$ cat src/rtl/imm_decode_stage.sv
// RV immediate decode stage: classifies the instruction format, builds the
// XLEN-wide immediate, and queues {imm, fmt, pc} in a small in-order buffer.
module imm_decode_stage #(
  parameter int XLEN  = 64,
  parameter int DEPTH = 2
) (
  input  logic            clk,
  input  logic            reset,
  input  logic            flush,
  input  logic            in_valid,
  output logic            in_ready,
  input  logic [31:0]     in_instr,
  input  logic [XLEN-1:0] in_pc,
  output logic            out_valid,
  input  logic            out_ready,
  output logic [XLEN-1:0] out_imm,
  output logic [2:0]      out_fmt,
  output logic [XLEN-1:0] out_pc
);

  if (!((XLEN == 32 || XLEN == 64) && (DEPTH == 1 || DEPTH == 2))) begin : g_bad_param
    $error("imm_decode_stage: XLEN must be 32 or 64 and DEPTH must be 1 or 2");
  end

  localparam logic [2:0] F_R = 3'd0, F_I = 3'd1, F_S = 3'd2, F_B = 3'd3,
                         F_U = 3'd4, F_J = 3'd5, F_SH = 3'd6, F_ILL = 3'd7;
  localparam logic [6:0] OP_IMM = 7'b0010011, OP_IMM32 = 7'b0011011, OP_32 = 7'b0111011;
  localparam logic [1:0] DEPTH_C = 2'(DEPTH);
  localparam bit         RV32 = (XLEN == 32);

  typedef struct packed {
    logic [XLEN-1:0] imm;
    logic [2:0]      fmt;
    logic [XLEN-1:0] pc;
  } entry_t;

  logic [6:0]      opc;
  logic [2:0]      f3;
  logic            is_sh;
  logic [XLEN-1:0] imm_i, imm_s, imm_b, imm_u, imm_j, imm_sh;
  logic [63:0]     imm_u64;
  logic [2:0]      dec_fmt;
  logic [XLEN-1:0] dec_imm;

  assign opc     = in_instr[6:0];
  assign f3      = in_instr[14:12];
  assign is_sh   = (f3 == 3'b001) || (f3 == 3'b101);
  assign imm_i   = {{(XLEN-12){in_instr[31]}}, in_instr[31:20]};
  assign imm_s   = {{(XLEN-12){in_instr[31]}}, in_instr[31:25], in_instr[11:7]};
  assign imm_b   = {{(XLEN-12){in_instr[31]}}, in_instr[7], in_instr[30:25], in_instr[11:8], 1'b0};
  assign imm_j   = {{(XLEN-20){in_instr[31]}}, in_instr[19:12], in_instr[20], in_instr[30:21], 1'b0};
  assign imm_u64 = {{32{in_instr[31]}}, in_instr[31:12], 12'b0};
  assign imm_u   = imm_u64[XLEN-1:0];
  // Only RV64 OP-IMM shifts use the 6-bit shamt; W-shifts stay 5-bit.
  assign imm_sh  = XLEN'({(opc == OP_IMM && !RV32) ? in_instr[25] : 1'b0, in_instr[24:20]});

  always_comb begin
    dec_fmt = F_ILL;
    unique case (opc)
      7'b0000011, 7'b1100111, 7'b0001111, 7'b1110011: dec_fmt = F_I;
      OP_IMM:   dec_fmt = !is_sh ? F_I : ((RV32 && in_instr[25]) ? F_ILL : F_SH);
      OP_IMM32: dec_fmt = RV32 ? F_ILL : (!is_sh ? F_I : (in_instr[25] ? F_ILL : F_SH));
      7'b0100011: dec_fmt = F_S;
      7'b1100011: dec_fmt = F_B;
      7'b0110111, 7'b0010111: dec_fmt = F_U;
      7'b1101111: dec_fmt = F_J;
      7'b0110011: dec_fmt = F_R;
      OP_32:    dec_fmt = RV32 ? F_ILL : F_R;
      default:  dec_fmt = F_ILL;
    endcase
  end

  always_comb begin
    dec_imm = '0;
    case (dec_fmt)
      F_I:     dec_imm = imm_i;
      F_S:     dec_imm = imm_s;
      F_B:     dec_imm = imm_b;
      F_U:     dec_imm = imm_u;
      F_J:     dec_imm = imm_j;
      F_SH:    dec_imm = imm_sh;
      default: dec_imm = '0;
    endcase
  end

  // Buffer: entry 0 is always the head; pops shift toward it.
  entry_t     ent_q [DEPTH];
  entry_t     ent_d [DEPTH];
  entry_t     dec_ent;
  logic [1:0] cnt_q, cnt_d, wr_idx;
  logic       push, pop;

  assign in_ready  = (cnt_q < DEPTH_C);
  assign out_valid = (cnt_q != 2'd0);
  assign push      = in_valid & in_ready;
  assign pop       = out_valid & out_ready;
  assign wr_idx    = cnt_q - 2'(pop);
  assign dec_ent   = '{imm: dec_imm, fmt: dec_fmt, pc: in_pc};

  always_comb begin
    ent_d = ent_q;
    cnt_d = cnt_q;
    if (flush) begin
      cnt_d = '0;
      for (int i = 0; i < DEPTH; i++) ent_d[i] = '0;
    end else begin
      if (pop) begin
        for (int i = 0; i < DEPTH - 1; i++) ent_d[i] = ent_q[i+1];
        ent_d[DEPTH-1] = '0;
      end
      for (int i = 0; i < DEPTH; i++)
        if (push && 2'(i) == wr_idx) ent_d[i] = dec_ent;
      cnt_d = cnt_q + 2'(push) - 2'(pop);
    end
  end

  always_ff @(posedge clk) begin
    if (reset) begin
      cnt_q <= '0;
      for (int i = 0; i < DEPTH; i++) ent_q[i] <= '0;
    end else begin
      cnt_q <= cnt_d;
      for (int i = 0; i < DEPTH; i++) ent_q[i] <= ent_d[i];
    end
  end

  assign out_imm = ent_q[0].imm;
  assign out_fmt = ent_q[0].fmt;
  assign out_pc  = ent_q[0].pc;

endmodule

$ cat config.mk
export PLATFORM = ihp-sg13g2
export DESIGN_NAME = imm_decode_stage
export DESIGN_NICKNAME = d
export VERILOG_FILES = /design/src/rtl/imm_decode_stage.sv
export SDC_FILE = /design/constraint.sdc
export NUM_CORES = 1
export LEC_CHECK = 0
export BUFFER_PORTS_ARGS = -buffer_cell sg13g2_buf_2
export CORE_AREA = 20 20 191 228
export DETAILED_ROUTE_END_ITERATION = 12
export DIE_AREA = 0 0 211 248
export PLACE_DENSITY = 0.79
export SETUP_SLACK_MARGIN = 0.4
export SLEW_MARGIN = 20
export SYNTH_ARGS = -nofsm -noshare
export SYNTH_HDL_FRONTEND = slang
export SYNTH_SLANG_ARGS = --single-unit
$ cat constraint.sdc
create_clock -name clk -period 2.1 [get_ports clk]
set_input_delay 0.42 -clock clk [delete_from_list [all_inputs] [get_ports clk]]
set_output_delay 0.42 -clock clk [all_outputs]
set_load 0.02 [all_outputs]
After elaboration in Yosys (flattened, before gate mapping). Index checks and enable logic that the tools add are counted.

Register bits: 264. Bits of input ports: 101. Output and inout bits: 133. Word-level logic and storage cells: 55.

Add/subtract/negate cells: 3. $lt $le $gt $ge: 1. Equal/unequal tests: 22. Multiplexer cells: 9. Bitwise logic cells: 2. Reduce and logical (&&, ||, !) cells: 11.

Operator list (count): $pmux W64 S6 (1); $mux W131 (2); $mux W262 (1); $eq A7 B6 Y1 const B (4); $eq A7 B7 Y1 const B (4); $pmux W3 S8 (1); $eq A7 B5 Y1 const B (3); $eq A3 B3 Y1 const B (4); $eq A7 B2 Y1 const B (1); $eq A7 B4 Y1 const B (1); $eq A3 B1 Y1 const B (2); $eq A3 B2 Y1 const B (2); $mux W3 (2); $reduce_bool A2 Y1 (3); $reduce_or A2 Y1 (3); $reduce_or A4 Y1 (1); $sub A2 B1 Y2 (2); $add A2 B1 Y2 (1); $and A1 B1 Y1 (2); $eq A1 B2 Y1 const A (1); $logic_and A1 B1 Y1 (2); $logic_not A2 Y1 (1); $lt A2 B2 Y1 const B (1); $mux W1 (2); $logic_or A1 B1 Y1 (1).

Depth between registers and ports, before layout. Gate-level depths: netlist (run 1).

Word-level depth: 7. Gate-level depth with buffers: 10. Gate-level depth less buffers: 6.

Worst setup path after synthesis (run 1). OpenSTA, ideal clock, no wires.

Path type: input to register. Start: in in_instr[6]. End: reg, netlist name out_imm[21]. Setup time: 139 ps. Arrival: 1469 ps. Data required time: 1961 ps. Slack: 492 ps. Stages on the path: 8. Path buffers: 2. Cell sequence: buf_16 nand2b_2 nor4_2 a21oi_2 a221oi_1 nor3_2 buf_8 a221oi_1.

Word-level cells in the longest chain between the ends: 6. Elaborated cells between the ends (all ways): 25. Classes of those cells: eq/ne (19); mux (3); reduce/logical (3).

Ends and longest elaborated chain: start, declared (RTL line 12) `input logic [31:0] in_instr,`; $eq A7 B2 Y1 (tied with other cells) (RTL line 59) `unique case (opc)`; $reduce_or A4 Y1 (tied with other cells) (RTL line 59); $pmux W3 S8 * (RTL line 59); $eq A3 B3 Y1 (tied with other cells) (RTL line 75) `case (dec_fmt)`; $pmux W64 S6 * (RTL line 75); $mux W131 * (RTL line 112) `if (push && 2'(i) == wr_idx) ent_d[i] = dec_ent;`.

Mark *: on every way between the ends. The rest lies on a longest branch, timed or not. A chain may end at the register's enable or synchronous reset.

Worst setup path in the final report (run 1).
Start: in in_instr[2]. End: reg, netlist name out_imm[16].

Word-level cells in the longest chain between the ends: 6. Elaborated cells between the ends (all ways): 25. Classes of those cells: eq/ne (19); mux (3); reduce/logical (3).

Ends and longest elaborated chain (RTL line): $eq A7 B2 Y1 (tied with other cells) (59); $reduce_or A4 Y1 (tied with other cells) (59); $pmux W3 S8 * (59); $eq A3 B3 Y1 (tied with other cells) (75); $pmux W64 S6 * (75); $mux W131 * (112).

Marked as above.

==> results of run 1 <==
-- logic make-up (layout without fill, tap and decap cells) --
family / after synthesis / in the layout / synth area share
and+or+nand+nor: 410 / 410 / 0.1734
muxes: 8 / 8 / 0.007818
DFF: 200 / 200 / 0.5277
AOI/OAI and AO/OA: 347 / 347 / 0.1879
buffers and inverters: 247 / 453 / 0.1005
other: 1 / 200 / 0.0003909
xor gates and xnor gates: 3 / 3 / 0.002346
-- power breakdown --
part           switching (mW)  internal, mW
registers              0.0223          5.24
clock network            1.17          2.27
logic                   0.352         0.180
-- cells in the mapped netlist (7+ instances only) --
library cell and count:
a22oi_1 89, and2_1 18, mux2_1 8, a221oi_1 31
nor4_1 7, nand2b_1 21, dfrbpq_1 200, nand2_1 168
buf_1 227, nor3_1 9, nand3_1 18, inv_1 11
o21ai_1 66, a21oi_1 158, nor2_1 144
-- through the flow --
| step | cell area, sq um | util | power, mW | std cells |
|---|---|---|---|---|
| finish | 22990 | 0.6610 | 9.239 | 1621 |
| global route | 22990 | 0.6610 | 9.490 | 1621 |
| CTS | 22940 | 0.6596 | 9.270 | 1616 |
| detailed placement | 21390 | 0.6151 | 5.828 | 1559 |
| global placement | 21390 | 0.6151 | 5.816 | 1559 |
| floorplan | 20010 | - | 5.625 | 1415 |
-- tightest hold or removal path, cell delays in order --
cell and delay, ps:
buf_2 60, nand2_1 30, a221oi_1 50
-- area by class of cell --
class / count / share of cell area
multi-input cells: 768 / 0.3001
flip-flops and latches: 200 / 0.4262
inverters: 11 / 0.002604
clock buffers: 49 / 0.06542
repair buffers: 385 / 0.1407
clock inverters: 8 / 0.001894
tie cells: 200 / 0.06314
-- repair_timing --
item,4_1_cts,5_1_grt
gates resized for setup,0,2
hold buffers,0,0
setup buffers,0,5
setup endpoints to repair,0,17
-- sequential cells by signal, indices dropped and copies added (netlist names) --
name     cells
out_imm     32
ent_q       99
out_pc      64
cnt_q        2
out_fmt      3
-- final timing paths --
check	from	end	slack, ps	depth (start not counted)
worst max-delay path	in_instr[2]	out_imm[16]$_SDFFE_PP0P_	530	10
worst min register to register	ent_q[77]$_SDFFE_PP0P_	ent_q[77]$_SDFFE_PP0P_	300	2
worst max register to register	cnt_q[1]$_SDFF_PP0_	ent_q[47]$_SDFFE_PP0P_	570	8
worst min-delay path	in_instr[18]	out_imm[18]$_SDFFE_PP0P_	230	3
-- routing by layer --
metal	routed length, um	GRT usage
Metal2	22640	0.2769
Metal3	16580	0.1476
Metal4	1775	0.002030
Metal5	0	0
==> summary.txt, run 1 <==
Outcome
  – Outcome: finished, violations left
  – Violated checks: max-fanout violations

Critical path
  – Critical path startpoint category: input pin
  – Slowest stage delay, CP: 270 ps
  – CP Cell Sequence: buf_2 -> buf_1 -> xnor2_1 -> nor4_1 -> nor3_1 -> a221oi_1 -> buf_2 -> buf_1 -> nor3_2 -> a221oi_1
  – Crit-path max FO: 8
  – CP bufs+invs: 4
  – WP data required: 2330 ps
  – Worst setup path category: in -> reg
  – Crit path max-delay family: simple AND/OR/NAND/NOR gates
  – WP data arrival: 1800 ps
  – CP max stage cell: nor3_2
  – Worst setup EP type: flop

Placed design
  – IO Port Bufs: between 200 and 250
  – Setup slack at placement: about 80 ps
  – Post-DP HPWL: 32370 um
  – Placer Congestion: around 0.57

Floorplanning
  – Die Wd: 211 um
  – Die ar.: approximately 0.052 sq mm
  – Tapcells: 0
  – Core ar.: 0.03478 sq mm
  – Die Ht: 248 um
  – Initial core utilization: 0.5339
  – Io pins: ~230
  – Num rows: 54

Final layout
  – Multi-input logic area: 0.006898 sq mm
  – Most frequent cells in the layout: buf_2 (239), dfrbpq_1 (200), tiehi (200), nand2_1 (168), a21oi_1 (158)
  – Layout cell share with drive strength beyond 1: 0.1826
  – Filler cells: 1767
  – Ant. Diodes: 0
  – Storage element area: 0.009798 sq mm
  – Layout Area Growth over Synthesis: 23.81%
  – Commonest non-fill, non-tap cell in the layout: buf_2
  – Nets: between 1500 and 2000

Timing
  – Max frequency: 638.1 MHz
  – Slew @ Worst Pin: ~480 ps
  – Final Slew Violations: 0
  – Final worst setup slack: 532.8 ps
  – RSZ-0062 raised after global routing: no
  – Worst hold slack: 232.4 ps
  – Max-fanout violation count: 1
  – Tmin final: approximately 1600 ps
  – Relative slew slack: 0.8069
  – Total negative slack: 0 ps
  – Setup Viol. Count Final: 0
  – Clock Skews: 4.864 ps
  – Final hold violation count: 0
  – Fin crit share: 0.7463

Detailed routing
  – Final ANT Viol Nets: 0
  – Routed vias: 9298
  – Initial DRC count: 630
  – WL per Instance: 25.29 um
  – Drt drc: 0
  – Routed WL: just over 40000 um
  – Vias per cell: 5.736
  – DRT Pass-1 Iters: 4

CTS
  – Clock sink count: 200
  – Clk slew on worst S/H paths: 30 ps
  – Root buf cell: buf_8
  – Worst skew pair latency: 370 ps
  – H-tree lvl count: 5
  – Inserted Clock Buffers: 49
  – CTS max path bufs: 3
  – TritonCTS clock tree: built

GRT
  – Total congestion overflow: 0
  – First-pass GRT wire length: 63140 um
  – Vias in the first global route: 9151
  – Total GRT Usage: 0.1028
  – Antenna violations before repair: 0
  – Pin count of the biggest net entering global routing: 17

Pwr
  – Max IR drop VDD: 0.006808 V
  – Leak: 861.3 nW
  – PD cells: 401.9 mW/mm^2

Logic synthesis
  – Top cells by area, synth: dfrbpq_1 (53%), buf_1 (8.9%), a21oi_1 (7.7%), nand2_1 (6.6%), nor2_1 (5.6%)
  – Post-Syn Area per Cell: 15.27 sq um
  – Sequential share of the synthesized area: 0.5277
  – Dominant cell type by area after synthesis: dfrbpq_1
  – #FFs+latches synth: 200
  – Synth warn: 1
  – Top_reg_cell synth: dfrbpq_1
  – Cell count after synthesis: roughly 1200
  – Number of distinct library cells after synthesis: 33
  – Syn Std Cell Area: 0.01857 sq mm
  – Top-area cell type share of the netlist area: 0.5277

Run
  – Max-cap violations: 0

Worst hold path
  – Type of the worst min-delay path: in -> reg
Note: power is estimated with default switching activity, not from simulation.
==> run 2, diff against run 1 <==
==> constraint.sdc (replaced) <==
create_clock -name clk -period 1.6 [get_ports clk]
set_input_delay 0.32 -clock clk [delete_from_list [all_inputs] [get_ports clk]]
set_output_delay 0.32 -clock clk [all_outputs]
set_load 0.02 [all_outputs]
==> run 2 against run 1 <==
The flow still finishes with violations (max-fanout violations). Non-clock buffer count rose by 105. Wire length increased by 9.6%. Global-route usage increased by 0.28 points. Core utilization rose by 8.3 points. Final cell count rose by 6.5%. Critical path depth shrank 1. Sequential cell count stayed put. Sequential power up 31%. Register-to-register slack got worse by 190 ps. Clock-buffer cell count is the same.
==> summary.txt, run 2 (synthesis gave the netlist of run 1 again) <==
Outcome
  – Outcome: finished, violations left
  – Violated checks: max-fanout violations

Final layout
  – Fin area: 0.02586 sq mm (+12%)
  – Nets: 1821 (+6.1%)
  – Layout Area Growth over Synthesis: 39.27%
  – Layout cell share with drive strength beyond 1: 0.2601 (+0.07754)
  – Ant. Diodes: 0 (unchanged)
  – Filler cells: 1482 (-16%)
  – Top reg by flops: ent_q
  – Finished Core Util: 0.7435 (+0.08252)
  – Max reg flops: 99 (unchanged)
  – Commonest non-fill, non-tap cell in the layout: buf_2
  – Most frequent cells in the layout: buf_2 (252), tiehi (200), dfrbpq_1 (197), nand2_1 (160), a21oi_1 (147)
  – Cell Count, Final, Fillers Out: 1726 (+6.5%)

Timing
  – Slew @ Worst Pin: 367.6 ps (-116.5 ps)
  – Final Slew Violations: 0 (unchanged)
  – RSZ-0062 raised after global routing: yes
  – Max-fanout violation count: 1 (unchanged)
  – Clock Skews: 5.813 ps (+0.9497 ps)
  – Fin crit share: 0.8048
  – Setup Viol. Count Final: 0 (unchanged)
  – Tmin final: ~1300 ps
  – Final hold violation count: 0 (unchanged)
  – Max frequency: ~780 MHz
  – Final worst setup slack: 312.2 ps (-220.6 ps)
  – Relative slew slack: 0.8534 (+0.04646)

Critical path
  – CP max stage cell: nand4_1
  – Slowest stage delay, CP: 260 ps (about the same)
  – Worst setup EP type: flop
  – Worst setup path category: in -> reg
  – CP Launch Point: in_instr[4]
  – R2R cell count: 7 (-1)
  – Critical R2R Launch: cnt_q[1]$_SDFF_PP0_
  – CP Cell Sequence: buf_8 -> nor2b_1 -> nand4_1 -> nand4_1 -> a21oi_2 -> buf_1 -> o21ai_1 -> buf_2 -> o21ai_1
  – WP data arrival: 1530 ps (-270 ps)
  – Crit-path max FO: 5 (-3)
  – Critical path startpoint category: input pin
  – WP data required: 1850 ps (-480 ps)

Floorplanning
  – Initial core utilization: 0.5339 (unchanged)
  – Die ar.: 0.05233 sq mm (unchanged)
  – Io pins: 234 (unchanged)
  – Die Wd: 211 um (unchanged)
  – Num rows: 54 (unchanged)
  – Core ar.: 0.03478 sq mm (unchanged)
  – Tapcells: 0 (unchanged)
  – Die Ht: 248 um (unchanged)

CTS
  – CTS max path bufs: 3 (unchanged)
  – Clock sink count: 200 (unchanged)
  – Clk slew on worst S/H paths: 30 ps (about the same)
  – Worst skew pair latency: 370 ps (about the same)
  – Inserted Clock Buffers: 49 (unchanged)
  – H-tree lvl count: 5 (unchanged)
  – Hold_buf cts: 0 (unchanged)
  – Root buf cell: buf_8
  – TritonCTS clock tree: built

Placed design
  – Number of placed cells counting well taps: 1604 (+2.9%)
  – Setup slack at placement: -79.97 ps (-158.9 ps)
  – IO Port Bufs: 233 (unchanged)
  – Post-DP HPWL: 32960 um (+1.8%)
  – Placer Congestion: 0.5387 (-4.7%)
  – Post-placement cell area: 0.02202 sq mm (+2.9%)

Detailed routing
  – Final ANT Viol Nets: 0 (unchanged)
  – Wl on Metal2: 25190 um (+11%)
  – Routed vias: 9919 (+6.7%)
  – WL per Instance: 26.02 um (+2.9%)
  – Routed wl Metal4: 1968 um (+11%)
  – Initial DRC count: 627 (-0.48%)
  – Metal3 wire length: 17730 um (+6.9%)
  – Vias per cell: 5.747 (+0.19%)
  – DRT Pass-1 Iters: 4 (unchanged)
  – Routed WL: 44910 um (+9.6%)
  – Drt drc: 0 (unchanged)

GRT
  – First-pass GRT wire length: 65030 um (+3.0%)
  – Total congestion overflow: 0 (unchanged)
  – Pin count of the biggest net entering global routing: 17 (unchanged)
  – Total GRT Usage: 0.1056 (+0.002812)
  – Antenna violations before repair: 0 (unchanged)
  – Vias in the first global route: 9550 (+4.4%)

Worst hold path
  – Type of the worst min-delay path: in -> reg
  – Hold_sp: in_pc[12]
  – Hold path depth: 3 (unchanged)

Run
  – Max-cap violations: 0 (unchanged)

Pwr
  – Leak: 774.0 nW (-10%)
  – PD cells: 478.5 mW/mm^2 (+19%)
  – Max IR drop VDD: 0.01063 V (+56%)
  – Overall power: 12.37 mW (+34%)
[run 2: worst paths after layout]
kind / to / slack [ps]
max: out_imm[8]$_SDFFE_PP0P_ / 310
min: out_pc[12]$_SDFFE_PP0P_ / 140
max reg2reg: ent_q[40]$_SDFFE_PP0P_ / 380
min reg2reg: ent_q[75]$_SDFFE_PP0P_ / 290
[run 2: cell type report]
| class | count | area (sq um) | share of cell area |
|---|---|---|---|
| inverters | 11 | 59.88 | 0.002315 |
| repair buffers | 490 | 5893 | 0.2279 |
| flip-flops and latches | 200 | 9803 | 0.3791 |
| clock inverters | 8 | 43.55 | 0.001684 |
| tie cells | 200 | 1452 | 0.05613 |
| multi-input cells | 768 | 7105 | 0.2747 |
| clock buffers | 49 | 1504 | 0.05816 |
[run 2: metal layers]
| metal | vias up | part of all wire | global-route usage |
|---|---|---|---|
| Metal1 | 5027 | - | - |
| Metal2 | 4523 | 0.56 | 0.2809 |
| Metal3 | 365 | 0.39 | 0.1547 |
| Metal4 | 4 | 0.044 | 0.001692 |
| Metal5 | - | 0.00058 | 0 |
[run 2: stage by stage]
step | hold WS [ps] | setup TNS (ps)
6_report | 138.4 | 0
5_1_grt | 101.8 | 0
4_1_cts | 109.3 | 0
3_5_place_dp | 283.7 | -1400
3_3_place_gp | 276.6 | 0
2_1_floorplan | 266.4 | 0
[run 2: critical path, delay by kind of cell]
kind                   cells  cell delay, ps
AO/OA/AOI/OAI              3             320
buffers and inverters      3             330
AND/OR/NAND/NOR            3             580
[run 2: timing repair]
| action | CTS | global route |
|---|---|---|
| setup buffers | 16 | 49 |
| pin swaps | 7 | 47 |
| endpoints found under the setup margin | 216 | 210 |
| resized for setup | 84 | 158 |
| cloned | 0 | 0 |
[run 2: power by group]
part,switching (mW),internal (mW),total (mW)
Sequential,0.0304,6.88,6.91
Combinational,0.522,0.414,0.936
Clock,1.55,2.98,4.53
